$ cat config.mk
export PLATFORM = asap7
export DESIGN_NAME = multicycle_ctrl
export DESIGN_NICKNAME = d
export VERILOG_FILES = /design/src/rtl/cpu_ctrl_pkg.sv /design/src/rtl/mem_timeout_ctr.sv /design/src/rtl/multicycle_ctrl.sv
export SDC_FILE = /design/constraint.sdc
export NUM_CORES = 1
export LEC_CHECK = 0
export BUFFER_PORTS_ARGS = -buffer_cell BUFx2_ASAP7_75t_R
export CAP_MARGIN = 0
export CORE_MARGIN = 1
export CORE_UTILIZATION = 56
export CORNER = TC
export DETAILED_ROUTE_END_ITERATION = 10
export GPL_TIMING_DRIVEN = 0
export PLACE_DENSITY = 0.86
export SLEW_MARGIN = 20
export SYNTH_ARGS = -nofsm -noshare
export SYNTH_HDL_FRONTEND = slang
export SYNTH_SLANG_ARGS = --single-unit
$ cat constraint.sdc
# times in ps, capacitances in fF
create_clock -name clk -period 645 [get_ports clk]
set_clock_uncertainty 15 [all_clocks]
set_input_delay 161.25 -clock clk [delete_from_list [all_inputs] [get_ports clk]]
set_output_delay 161.25 -clock clk [all_outputs]
set_load 2 [all_outputs]
$ cat src/rtl/cpu_ctrl_pkg.sv
// Shared types for the RV32I multi-cycle controller: FSM states, opcodes,
// mux select encodings and halt causes.
package cpu_ctrl_pkg;

  typedef enum logic [2:0] {
    IDLE   = 3'd0,
    FETCH  = 3'd1,
    DECODE = 3'd2,
    EXEC   = 3'd3,
    MEM    = 3'd4,
    WB     = 3'd5,
    HALT   = 3'd6
  } ctrl_state_e;

  localparam logic [6:0] OP_R      = 7'b0110011;
  localparam logic [6:0] OP_IMM    = 7'b0010011;
  localparam logic [6:0] OP_LOAD   = 7'b0000011;
  localparam logic [6:0] OP_STORE  = 7'b0100011;
  localparam logic [6:0] OP_BRANCH = 7'b1100011;
  localparam logic [6:0] OP_LUI    = 7'b0110111;
  localparam logic [6:0] OP_AUIPC  = 7'b0010111;
  localparam logic [6:0] OP_JAL    = 7'b1101111;
  localparam logic [6:0] OP_JALR   = 7'b1100111;
  localparam logic [6:0] OP_SYSTEM = 7'b1110011;

  // Instruction fetches are always full words.
  localparam logic [2:0] FETCH_SIZE = 3'b010;

  typedef enum logic [1:0] {
    PC_PLUS4   = 2'b00,
    PC_IMM     = 2'b01,
    PC_RS1_IMM = 2'b10
  } pc_sel_e;

  typedef enum logic [1:0] {
    WB_ALU = 2'b00,
    WB_MEM = 2'b01,
    WB_PC4 = 2'b10,
    WB_IMM = 2'b11
  } wb_sel_e;

  typedef enum logic [1:0] {
    ERR_NONE     = 2'b00,
    ERR_TIMEOUT  = 2'b01,
    ERR_ILLEGAL  = 2'b10,
    ERR_MISALIGN = 2'b11
  } err_e;

  function automatic logic is_exec_op(input logic [6:0] op);
    case (op)
      OP_R, OP_IMM, OP_LOAD, OP_STORE, OP_BRANCH,
      OP_LUI, OP_AUIPC, OP_JAL, OP_JALR: return 1'b1;
      default:                           return 1'b0;
    endcase
  endfunction

endpackage

$ cat src/rtl/mem_timeout_ctr.sv
// Memory wait watchdog: down-counter reloaded on clear, expired at terminal
// count zero. LIMIT=0 disables expiry entirely.
module mem_timeout_ctr #(
  parameter int unsigned LIMIT = 255
) (
  input  logic clk,
  input  logic rst_n,
  input  logic clr,
  input  logic en,
  output logic expired
);

  localparam int unsigned CW = (LIMIT > 1) ? $clog2(LIMIT) : 1;
  localparam logic [CW-1:0] LOAD = (LIMIT == 0) ? '0 : CW'(LIMIT - 1);

  logic [CW-1:0] cnt;

  always_ff @(posedge clk or negedge rst_n) begin
    if (!rst_n) begin
      cnt <= LOAD;
    end else if (clr) begin
      cnt <= LOAD;
    end else if (en && (cnt != '0)) begin
      cnt <= cnt - CW'(1);
    end
  end

  assign expired = (LIMIT != 0) && (cnt == '0);

endmodule

$ cat src/rtl/multicycle_ctrl.sv
// RV32I multi-cycle control FSM (fetch/decode/execute/memory/writeback).
// Optional perf counters (cycle_cnt, instret_cnt) with MULTICYCLE_CTRL_PERF_EN.
module multicycle_ctrl
  import cpu_ctrl_pkg::*;
#(
  parameter int unsigned MEM_TIMEOUT  = 255,
  parameter logic [1:0]  RESET_PC_SEL = 2'b00
) (
  input  logic        clk,
  input  logic        rst_n,
  input  logic        start,
  input  logic [6:0]  opcode,
  input  logic [2:0]  funct3,
  input  logic        branch_taken,
  input  logic        addr_misaligned,
  input  logic        mem_ready,
  output logic        mem_req,
  output logic        mem_we,
  output logic        mem_is_fetch,
  output logic [2:0]  mem_size,
  output logic        ir_we,
  output logic        pc_we,
  output logic [1:0]  pc_sel,
  output logic        alu_a_sel,
  output logic        rf_we,
  output logic [1:0]  wb_sel,
  output logic [2:0]  state,
  output logic        halt,
  output logic [1:0]  err
`ifdef MULTICYCLE_CTRL_PERF_EN
  ,
  output logic [31:0] cycle_cnt,
  output logic [31:0] instret_cnt
`endif
);

  // state  | meaning
  // IDLE   | waiting for start
  // FETCH  | instruction read on the memory port, latch IR on ready
  // DECODE | classify opcode, trap SYSTEM / illegal
  // EXEC   | ALU op; branches resolve here, loads/stores check alignment
  // MEM    | data access on the memory port
  // WB     | register file write and PC update
  // HALT   | stopped with cause in err until reset

  ctrl_state_e state_q, state_d;
  err_e        err_q, err_d;
  logic        tmo_wait, tmo_clr, tmo_en, tmo_expired;

  always_ff @(posedge clk or negedge rst_n) begin
    if (!rst_n) begin
      state_q <= IDLE;
      err_q   <= ERR_NONE;
    end else begin
      state_q <= state_d;
      err_q   <= err_d;
    end
  end

  // Counter runs only while a request is stalled; any state change reloads it.
  assign tmo_wait = (state_q == FETCH) || (state_q == MEM);
  assign tmo_en   = tmo_wait && !mem_ready;
  assign tmo_clr  = !tmo_en || (state_d != state_q);

  mem_timeout_ctr #(
    .LIMIT (MEM_TIMEOUT)
  ) u_tmo (
    .clk     (clk),
    .rst_n   (rst_n),
    .clr     (tmo_clr),
    .en      (tmo_en),
    .expired (tmo_expired)
  );

  always_comb begin
    state_d      = state_q;
    err_d        = err_q;
    mem_req      = 1'b0;
    mem_we       = 1'b0;
    mem_is_fetch = 1'b0;
    mem_size     = 3'b000;
    ir_we        = 1'b0;
    pc_we        = 1'b0;
    pc_sel       = PC_PLUS4;
    alu_a_sel    = 1'b0;
    rf_we        = 1'b0;
    wb_sel       = WB_ALU;
    halt         = 1'b0;
    case (state_q)
      IDLE: begin
        pc_sel = RESET_PC_SEL;
        if (start) state_d = FETCH;
      end
      FETCH: begin
        mem_req      = 1'b1;
        mem_is_fetch = 1'b1;
        mem_size     = FETCH_SIZE;
        if (mem_ready) begin
          ir_we   = 1'b1;
          state_d = DECODE;
        end else if (tmo_expired) begin
          state_d = HALT;
          err_d   = ERR_TIMEOUT;
        end
      end
      DECODE: begin
        if (opcode == OP_SYSTEM) begin
          state_d = HALT;
          err_d   = ERR_NONE;
        end else if (!is_exec_op(opcode)) begin
          state_d = HALT;
          err_d   = ERR_ILLEGAL;
        end else begin
          state_d = EXEC;
        end
      end
      EXEC: begin
        if ((opcode == OP_LOAD) || (opcode == OP_STORE)) begin
          if (addr_misaligned) begin
            state_d = HALT;
            err_d   = ERR_MISALIGN;
          end else begin
            state_d = MEM;
          end
        end else if (opcode == OP_BRANCH) begin
          pc_we   = 1'b1;
          pc_sel  = branch_taken ? PC_IMM : PC_PLUS4;
          state_d = FETCH;
        end else begin
          alu_a_sel = (opcode == OP_AUIPC);
          state_d   = WB;
        end
      end
      MEM: begin
        mem_req  = 1'b1;
        mem_we   = (opcode == OP_STORE);
        mem_size = funct3;
        if (mem_ready) begin
          if (opcode == OP_STORE) begin
            pc_we   = 1'b1;
            state_d = FETCH;
          end else begin
            state_d = WB;
          end
        end else if (tmo_expired) begin
          state_d = HALT;
          err_d   = ERR_TIMEOUT;
        end
      end
      WB: begin
        rf_we   = 1'b1;
        pc_we   = 1'b1;
        state_d = FETCH;
        case (opcode)
          OP_LOAD: wb_sel = WB_MEM;
          OP_LUI:  wb_sel = WB_IMM;
          OP_JAL: begin
            wb_sel = WB_PC4;
            pc_sel = PC_IMM;
          end
          OP_JALR: begin
            wb_sel = WB_PC4;
            pc_sel = PC_RS1_IMM;
          end
          default: wb_sel = WB_ALU;
        endcase
      end
      HALT: begin
        halt = 1'b1;
      end
      default: begin
        state_d = IDLE;
      end
    endcase
  end

  assign state = state_q;
  assign err   = err_q;

`ifdef MULTICYCLE_CTRL_PERF_EN
  always_ff @(posedge clk or negedge rst_n) begin
    if (!rst_n) begin
      cycle_cnt   <= 32'd0;
      instret_cnt <= 32'd0;
    end else begin
      if ((state_q != IDLE) && (state_q != HALT)) cycle_cnt <= cycle_cnt + 32'd1;
      if (pc_we) instret_cnt <= instret_cnt + 32'd1;
    end
  end
`endif

endmodule

==> results.yml, run 1 <==
status:
  status: "complete, no violations"
final_layout:
  fin_util: 0.780
  drive_above_1_share: 0.437
  synthToLayoutAreaGrowth_pct: 29.8
  fillers: 138
  antennaDiodeCount: 0
  final_nets: 184
yosys:
  syn_inst: 116
  yosys_warnings: 1
  synthesis.area_um2: 14.8
  ys_types: 26
  ys_seq_area_frac: 0.332
  avgSynthCellArea_um2: 0.128
  ys_ff_latch: 13
route:
  wl_um: 319
  routed_via_density: 6.61
  postRouteAntennaNets: 0
  wl_per_cell_um: 1.57
  drc: 0
  num_vias: 1342
  drt_iter0_markers: 48
  drt_first_pass_iters: 2
sta:
  finalCritPeriodShare: 0.782
  fin_tns_setup_ps: 0
  setup_ws_ps: 141
  rsz0062_at_grt: "no"
  period_needed_ps: 504
  fmax_ghz: 1.98
  slew_violations: 0
  hold_viol_final: 0
  setup_viol: 0
  maxSlewHeadroom: 0.786
  worst_slew_pin_slew_ps: 68.4
clocking:
  cts_buffer_depth: 2
  cts-buffers-inserted: 3
  ctsResizeCount: 0
  numClockSinks: 13
  cts_tree: "done"
  cts.clk_slew.worst_paths_ps: 22
  h-tree-depth: 1
  cts-root-buf: "BUFx2"
  hold_buffers: 0
  cts_setup_buffers: 0
  clock_latency_ps: 42
critical_path:
  critPathTopFamily: "simple AND/OR/NAND/NOR gates"
  slowest_delay_ps: 46
  cp-start-kind: "input port"
  crit_required_ps: 469
  cp_cell_sequence: "BUFx2, AND2x2, AND4x1, AND4x1, AO21x1, BUFx2"
  critPathBufInv: 2
  worstPathMaxFanout: 8
  cp_slowest_cell: "AND4x1"
  cp-end-kind: "output pin"
  critPathArrivalTime_ps: 328
  path_class: "input port to output pin"
global_route:
  grt_pass1_wl_um: 520
  gr-usage-all-layers: 0.0794
  grt_max_degree: 14
  grt_overflow: 0
  grt_pass1_vias: 1226
floorplanning:
  num_rows: 18
  dieWidth_um: 7.15
  die_h_um: 7.15
  die_area_um2: 51.1
  initial_core_util: 0.601
  core_area_um2: 24.7
  io_pins: 36
hold_path:
  hold_class: "register to register"
power:
  cellLeakagePower_nw: 15.4
  power-per-cell-area_nw_per_um2: 7330
  vdd_drop_max_v: 0.00450
placed_design:
  gp_congestion: 0.490
  portBuffers: 35
  dpl.hpwl_um: 262
  pre_cts_slack_ps: 141
job:
  max_cap_viol_count: 0
per-layer routing:
metal	wire length [um]	track usage
M7	0	0
M4	44	0.0364
M5	11	0.0178
M2	106	0.175
M3	157	0.158
M6	0	0
layout by cell type (no fill, tap or decap):
cell	n
INVx1	10
XNOR2x1	1
DFFASRHQNx1	13
NOR2x1	4
AO22x1	1
OAI21x1	3
XNOR2x2	7
AO21x1	5
AND3x1	17
AND4x1	7
NAND2x1	6
OA21x2	5
AO221x1	2
OR3x2	1
OR4x1	1
AND2x2	11
OR3x1	6
AO221x2	1
AO32x1	3
AND5x1	2
OR2x2	4
INVx2	1
BUFx6f	2
OA211x2	1
TIEHIx1	13
BUFx2	40
per-stage QoR:
stage / instances / hold WS (ps) / power, mW / area, um^2
after global placement: 199 / 50.8 / 0.127 / 19.0
final: 203 / 50.5 / 0.141 / 19.2
after global routing: 203 / 51.3 / 0.146 / 19.2
after floorplan: 128 / 57.5 / 0.107 / 15.4
after detailed placement: 199 / 51.2 / 0.128 / 19.0
after CTS: 203 / 50.3 / 0.141 / 19.2
report_power, final:
| group | internal (mW) | switching [mW] | leakage (nW) |
|---|---|---|---|
| clock network | 0.00629 | 0.00754 | 0.273 |
| registers | 0.0315 | 0.00471 | 2.46 |
| logic | 0.0437 | 0.0474 | 12.6 |
synthesized netlist by cell type:
library cell  number  area [um^2]
OR4x1              1        0.102
AND2x2            11        0.962
INVx1             10        0.437
XNOR2x1            1        0.175
XNOR2x2            7         1.12
NOR2x1             4        0.350
DFFASRHQNx1       13         4.93
AO221x2            1        0.160
AND4x1             7        0.714
BUFx2              1       0.0729
INVx2              1       0.0583
OAI21x1            3        0.350
AND5x1             2        0.233
NAND2x1            6        0.525
OA21x2             5        0.510
TIEHIx1            1       0.0437
AO22x1             1        0.131
AO221x1            2        0.292
AO32x1             3        0.350
OR3x1              6        0.525
OR2x2              4        0.350
OR3x2              1        0.102
BUFx6f             2        0.292
AND3x1            17         1.49
OA211x2            1        0.117
AO21x1             5        0.437
state kept, by name, indices dropped and copies added, names as in the netlist:
register	cells
state	3
err	2
u_tmo.cnt	8
cell families after synthesis:
group                     synth area share
AOI/OAI and AO/OA                    0.158
xor gates and xnor gates            0.0875
buffers and inverters               0.0580
DFF                                  0.332
other                              0.00295
and+or+nand+nor                      0.361
cell type report:
cell class / instances / area [um^2] / share of cell area
flip-flops and latches: 13 / 4.93 / 0.256
clock buffers: 4 / 0.292 / 0.0152
repair buffers: 35 / 2.55 / 0.133
inverters: 11 / 0.496 / 0.0258
tie cells: 13 / 0.569 / 0.0295
well taps: 36 / 1.05 / 0.0545
plain buffers: 3 / 0.365 / 0.0189
multi-input cells: 88 / 9.00 / 0.467
worst paths after layout:
| kind | start | end | slack (ps) | cells past startpoint |
|---|---|---|---|---|
| hold reg to reg | err[0] | err[0] | 50 | 3 |
| min in group asynchronous | rst_n | u_tmo.cnt[0] | 105 | 1 |
| hold / removal | err[0] | err[0] | 50 | 3 |
| max in group asynchronous | rst_n | u_tmo.cnt[6] | 466 | 1 |
| setup / recovery | opcode[0] | pc_we | 141 | 6 |
| setup reg to reg | u_tmo.cnt[0] | err[1] | 320 | 6 |
worst min-delay path, cell delays in order (launching register included):
cell,delay [ps]
DFFASRHQNx1,54
INVx1,12
OAI21x1,9
OAI21x1,7
Note: power is estimated with default switching activity, not from simulation.
==> inputs of run 2 (changes only) <==
--- a/config.mk
+++ b/config.mk
@@ -5,14 +5,15 @@
 export SDC_FILE = /design/constraint.sdc
 export NUM_CORES = 1
 export LEC_CHECK = 0
+export ABC_AREA = 1
 export BUFFER_PORTS_ARGS = -buffer_cell BUFx2_ASAP7_75t_R
 export CAP_MARGIN = 0
 export CORE_MARGIN = 1
-export CORE_UTILIZATION = 56
+export CORE_UTILIZATION = 54
 export CORNER = TC
 export DETAILED_ROUTE_END_ITERATION = 10
 export GPL_TIMING_DRIVEN = 0
-export PLACE_DENSITY = 0.86
+export PLACE_DENSITY = 0.81
 export SLEW_MARGIN = 20
 export SYNTH_ARGS = -nofsm -noshare
 export SYNTH_HDL_FRONTEND = slang
==> constraint.sdc (replaced) <==
# times in ps, capacitances in fF
create_clock -name clk -period 520 [get_ports clk]
set_clock_uncertainty 15 [all_clocks]
set_input_delay 130 -clock clk [delete_from_list [all_inputs] [get_ports clk]]
set_output_delay 130 -clock clk [all_outputs]
set_load 2 [all_outputs]
==> run 2 against run 1 <==
Effect of this change:
- global-route usage is 0.49 points lower
- non-clock buffer count is the same
- combinational power increased by 45%
- clock power is 25% higher
- worst hold slack worse by 9.3 ps
- worst setup slack worse by 84 ps
- largest cell class unchanged
- via count rose by 7.5%
- synthesized area increased by 25%
- sequential power is 27% higher
- final area grew 20%
- critical path type unchanged
- count of clock-buffer cells in the layout unchanged
==> results.yml, run 2 <==
clocking:
  cts_buffer_depth: 2
  cts_tree: "done"
  cts_setup_buffers: 0
  cts-root-buf: "BUFx2"
  cts.clk_slew.worst_paths_ps: 22
  clock_latency_ps: 42
  numClockSinks: 13
  hold_buffers: 0
  h-tree-depth: 1
  ctsResizeCount: 0
  cts-buffers-inserted: 3
status:
  status: "complete, no violations"
route:
  drt_first_pass_iters: 2
  wl_um: 342
  drt_iter0_markers: 21
  wl_per_cell_um: 1.36
  routed_via_density: 5.75
  drc: 0
  num_vias: 1443
  postRouteAntennaNets: 0
floorplanning:
  num_rows: 21
  core_area_um2: 33.1
  die_h_um: 7.86
  io_pins: 36
  dieWidth_um: 7.86
  initial_core_util: 0.561
  die_area_um2: 61.8
yosys:
  synth_area_leader_cell: "DFFASRHQNx1"
  ys_top_cells_by_count: "INVx1 (24), NOR2x1 (24), NAND2x1 (22)"
  synthesis.area_um2: 18.5
  ys_ff_latch: 13
  ys_seq_area_frac: 0.266
  yosys_warnings: 1
  synth.top_cell.area_share: 0.266
  syn_inst: 159
  avgSynthCellArea_um2: 0.117
  ys_types: 32
  async_flop_share: 1.00
  synth_ff_type: "DFFASRHQNx1"
  synth_area_leaders: "DFFASRHQNx1 (27%), NOR2x1 (11%), NAND2x1 (10%)"
power:
  p_int_mw: 0.102
  clockPowerShare: 0.088
  vdd_drop_max_v: 0.00455
  comb_power_share: 0.676
  switching_power_mw: 0.0932
  cellLeakagePower_nw: 17.6
  power-per-cell-area_nw_per_um2: 8460
  switching_share: 0.478
  pwr-share-seq: 0.236
sta:
  maxSlewHeadroom: 0.752
  rsz0062_at_grt: "no"
  period_needed_ps: 464
  hold_slack_ps: 41.2
  slew_violations: 0
  setup_viol: 0
  worst_slew_pin_slew_ps: 79.4
  hold_viol_final: 0
  fin_tns_setup_ps: 0
  finalCritPeriodShare: 0.892
  setup_ws_ps: 56.3
  fmax_ghz: 2.16
placed_design:
  portBuffers: 34
  gp_congestion: 0.524
  pre_cts_slack_ps: 58.1
  dpl.hpwl_um: 298
critical_path:
  critPathTopFamily: "simple AND/OR/NAND/NOR gates"
  cp-end-kind: "output pin"
  worstPathMaxFanout: 6
  critPathArrivalTime_ps: 319
  cp_cell_sequence: "BUFx2, AND2x2, NAND2x1, NOR2x1, AND2x2, AO32x1, BUFx2"
  cp-start-kind: "input port"
  cp_slowest_cell: "NOR2x1"
  path_depth: 7
  r2r_cells: 9
  critPathBufInv: 2
  path_class: "input port to output pin"
  slowest_delay_ps: 34
  crit_required_ps: 375
job:
  max_cap_viol_count: 0
global_route:
  grt_overflow: 0
  grt_pass1_wl_um: 586
  grt_max_degree: 14
  grt_pass1_vias: 1488
  gr-usage-all-layers: 0.0745
hold_path:
  hold_depth: 1
  hold_class: "register to register"
final_layout:
  final_cell_mix: "BUFx2 (39), NOR2x1 (24), INVx1 (24)"
  fillers: 192
  drive_above_1_share: 0.335
  fin_util: 0.698
  final_nets: 226
  antennaDiodeCount: 0
  largest_reg_flops: 8
  synthToLayoutAreaGrowth_pct: 24.4
  regMostFlops: "u_tmo.cnt"
  layout_commonest_cell: "BUFx2"
## run 2: changes by cell type in the layout (fill, tap and decap cells not counted), moves of 3 or more
cell and change:
AND3x1 -7, XNOR2x2 -7, AOI21x1 +6, AND2x2 -3, AND4x1 -6, INVx1 +14, NOR2x1 +20, OR2x2 -4
NAND2x2 +4, NAND2x1 +16, NAND3x1 +3, AO21x1 -3, OAI21x1 +6
## run 2: worst register-to-register path, stage delays in order (launching register included)
cell	delay, ps
DFFASRHQNx1	92
INVx3	28
NAND3x2	23
NAND2x2	15
AND2x4	25
OAI21x1	20
INVx2	14
NAND2x2	14
OAI21x1	14
NAND2x2	15
## run 2: through the flow
stage          area, um^2  std cells  total power [mW]
6_report             23.1        251             0.195
3_3_place_gp         22.8        247             0.177
4_1_cts              23.1        251             0.196
3_5_place_dp         22.8        247             0.179
2_1_floorplan        19.1        171             0.153
5_1_grt              23.1        251             0.203
## run 2: power by group through the flow
stage                     clock, mW  sequential, mW  combinational, mW
after floorplan                   0          0.0460              0.107
final                        0.0172          0.0461              0.132
after CTS                    0.0176          0.0462              0.132
after global placement            0          0.0467              0.130
after global routing         0.0182          0.0465              0.138
after detailed placement          0          0.0470              0.132
## run 2: worst paths after layout
kind                                     end  slack, ps         start
min in group asynchronous           state[1]         73         rst_n
max in group asynchronous       u_tmo.cnt[6]        372         rst_n
worst min register to register  u_tmo.cnt[7]         41  u_tmo.cnt[7]
worst max register to register        err[1]        227      state[2]
worst min-delay path            u_tmo.cnt[7]         41  u_tmo.cnt[7]
worst max-delay path               pc_sel[0]         56     opcode[1]
## run 2: cell type report
cell class	instances	area, um^2	area share
multi-input cells	111	11.5	0.499
flip-flops and latches	13	4.93	0.214
repair buffers	34	2.48	0.107
inverters	30	1.53	0.0664
well taps	42	1.22	0.0531
tie cells	13	0.569	0.0247
plain buffers	4	0.539	0.0234
clock buffers	4	0.292	0.0126
## run 2: layer usage
layer  track usage  share of wire  vias up  wire, um
M4          0.0271          0.096       19        33
M6               0              0        0         0
M3           0.165           0.53       72       180
M5          0.0331          0.050        0        17
M2           0.138           0.32      762       111
M1               -              -      590         -
M7               0              0        -         0
## run 2: kinds of logic after synthesis
kind of cell / Yosys count / synth area share
compound gates: 27 / 0.167
buf+inv: 34 / 0.112
flops: 13 / 0.266
other cells: 1 / 0.00236
simple gates: 84 / 0.453
==> inputs of run 3 (changes only) <==
--- a/config.mk
+++ b/config.mk
@@ -9,12 +9,14 @@
 export BUFFER_PORTS_ARGS = -buffer_cell BUFx2_ASAP7_75t_R
 export CAP_MARGIN = 0
 export CORE_MARGIN = 1
-export CORE_UTILIZATION = 54
+export CORE_UTILIZATION = 56
 export CORNER = TC
 export DETAILED_ROUTE_END_ITERATION = 10
 export GPL_TIMING_DRIVEN = 0
-export PLACE_DENSITY = 0.81
+export PLACE_DENSITY = 0.82
 export SLEW_MARGIN = 20
 export SYNTH_ARGS = -nofsm -noshare
 export SYNTH_HDL_FRONTEND = slang
+export SYNTH_HIERARCHICAL = 1
+export SYNTH_MINIMUM_KEEP_SIZE = 0
 export SYNTH_SLANG_ARGS = --single-unit
==> run 3 against run 2 <==
Effect of this change:
- clock power grew 2%
- count of clock-buffer cells in the layout is the same
- worst hold slack lost 0.31 ps
- wire length grew 9.6%
- core utilization shrank 0.37 points
- flip-flop and latch count is the same
- register-to-register slack lost 59 ps
==> results.yml, run 3 <==
floorplanning:
  core_area_um2: 39.2
  die_h_um: 8.36
  dieWidth_um: 8.36
  num_rows: 23
  die_area_um2: 69.8
  io_pins: 36
  initial_core_util: 0.577
clocking:
  clock_latency_ps: 42
  cts_setup_buffers: 0
  h-tree-depth: 1
  cts.clk_slew.worst_paths_ps: 24
  hold_buffers: 0
  cts_buffer_depth: 2
  cts_tree: "done"
  cts-buffers-inserted: 3
  ctsResizeCount: 0
  numClockSinks: 13
  cts-root-buf: "BUFx2"
hold_path:
  whs_endpoint: "err[0]"
  hold_depth: 1
  hold_path_startpoint: "err[0]"
  hold_class: "register to register"
global_route:
  grt_util_m2: 0.160
  use_m4: 0.0315
  grt_max_degree: 14
  grt_pass1_wl_um: 645
  grt_pass1_vias: 1579
  grt_overflow: 0
  m3_usage: 0.138
  gr-usage-all-layers: 0.0713
  grt.busiest_layer: "M2"
critical_path:
  cp_cell_sequence: "BUFx2, NOR2x1, NAND2x2, INVx1, NAND2x1, NOR2x1, AO32x1, BUFx2"
  critPathTopFamily: "simple AND/OR/NAND/NOR gates"
  ff2ff_setup_slack_ps: 169
  r2r-start: "u_tmo/cnt[0]"
  cp-end-kind: "output pin"
  critPathArrivalTime_ps: 308
  crit_required_ps: 375
  worstPathMaxFanout: 6
  cp-start-kind: "input port"
  r2r_cells: 10
  rr_endpoint: "u_tmo/cnt[7]"
  cp_slowest_cell: "AO32x1"
  path_class: "input port to output pin"
  critPathBufInv: 3
  slowest_delay_ps: 32
route:
  route.m4.wl_um: 34
  wl_m2_um: 147
  routed_via_density: 5.76
  drt_first_pass_iters: 2
  num_vias: 1577
  drt_iter0_markers: 41
  drc: 0
  postRouteAntennaNets: 0
  wl_per_cell_um: 1.37
  wl_um: 375
  wl_m3_um: 179
final_layout:
  final_nets: 245
  antennaDiodeCount: 0
  regMostFlops: "u_tmo/cnt"
  fin_util: 0.694
  final_cell_mix: "BUFx2 (40), NOR2x1 (23), NAND2x1 (21)"
  drive_above_1_share: 0.390
  fillers: 263
  synthToLayoutAreaGrowth_pct: 20.3
  largest_reg_flops: 8
  layout_commonest_cell: "BUFx2"
status:
  status: "complete, no violations"
placed_design:
  dpl.hpwl_um: 327
  pre_cts_slack_ps: 67.6
  gp_congestion: 0.506
  portBuffers: 34
sta:
  setup_ws_ps: 66.9
  setup_viol: 0
  period_needed_ps: 453
  maxSlewHeadroom: 0.700
  hold_viol_final: 0
  fmax_ghz: 2.21
  finalCritPeriodShare: 0.871
  hold_slack_ps: 40.9
  worst_slew_pin_slew_ps: 96.1
  slew_violations: 0
  fin_tns_setup_ps: 0
  rsz0062_at_grt: "no"
yosys:
  avgSynthCellArea_um2: 0.126
  synthesis.area_um2: 22.6
  synth_area_leaders: "DFFASRHQNx1 (22%), NOR2x1 (8.9%), NAND2x1 (8.1%)"
  ys_ff_latch: 13
  ys_types: 35
  yosys_warnings: 33
  ys_seq_area_frac: 0.218
  synth_area_leader_cell: "DFFASRHQNx1"
  synth_ff_type: "DFFASRHQNx1"
  synth.top_cell.area_share: 0.218
  yosys.cell_count.top_type: "NOR2x1"
  syn_inst: 179
  ys_top_cells_by_count: "NOR2x1 (23), NAND2x1 (21), INVx1 (17)"
  async_flop_share: 1.00
power:
  vdd_drop_max_v: 0.00277
  power-per-cell-area_nw_per_um2: 8700
  cellLeakagePower_nw: 21.8
job:
  max_cap_viol_count: 0
## run 3: area by class of cell
class                   instances  area [um^2]  area share
multi-input cells             132         14.9       0.547
flip-flops and latches         13         4.93       0.181
repair buffers                 34         2.48      0.0911
inverters                      26         1.63      0.0600
well taps                      46         1.34      0.0493
plain buffers                   6         1.08      0.0396
tie cells                      13        0.569      0.0209
clock buffers                   4        0.292      0.0107
## run 3: through the flow
step / std cells / power, mW / cell area, um^2
finish: 274 / 0.237 / 27.2
global route: 274 / 0.246 / 27.2
CTS: 274 / 0.239 / 27.2
detailed placement: 270 / 0.221 / 26.9
global placement: 270 / 0.220 / 26.9
floorplan: 190 / 0.193 / 23.1
## run 3: how the worst max path moves through the flow
stage | startpoint | to | slack [ps] | cells past startpoint
after global routing | opcode[2] | pc_sel[0] | 59 | 8
after global placement | opcode[2] | pc_sel[0] | 70 | 8
final | opcode[2] | pc_sel[0] | 67 | 8
after detailed placement | opcode[2] | pc_sel[0] | 68 | 8
after CTS | opcode[2] | pc_sel[0] | 68 | 8
after floorplan | opcode[1] | pc_sel[0] | 113 | 6
## run 3: cell families after synthesis
kind of cell / Yosys count / share of synthesized area
XOR/XNOR: 2 / 0.0148
other: 2 / 0.00387
AO/OA/AOI/OAI: 34 / 0.173
buffers and inverters: 32 / 0.120
flip-flops: 13 / 0.218
AND/OR/NAND/NOR: 96 / 0.471
## run 3: per-layer routing
| metal | share of wire | up-vias |
|---|---|---|
| M1 | - | 654 |
| M2 | 0.39 | 835 |
| M3 | 0.48 | 68 |
| M4 | 0.091 | 20 |
| M5 | 0.032 | 0 |
| M6 | 0 | 0 |
| M7 | 0 | - |
## run 3: power by group
| group | total (mW) | switching (mW) | leakage, nW | internal [mW] |
|---|---|---|---|---|
| Sequential | 0.0428 | 0.00659 | 2.44 | 0.0363 |
| Combinational | 0.176 | 0.104 | 19.1 | 0.0729 |
| Clock | 0.0176 | 0.00975 | 0.273 | 0.00781 |
| Total | 0.237 | 0.120 | 21.8 | 0.117 |
## run 3: worst register-to-register path, stage delays in order, from the launching register on
cell	delay, ps
DFFASRHQNx1	86
NAND2x2	26
NOR2x2	25
NAND2x1	28
INVx1	22
OR3x1	33
BUFx2	33
INVx1	34
NAND2x1	16
NOR2x1	17
NOR2x1	11
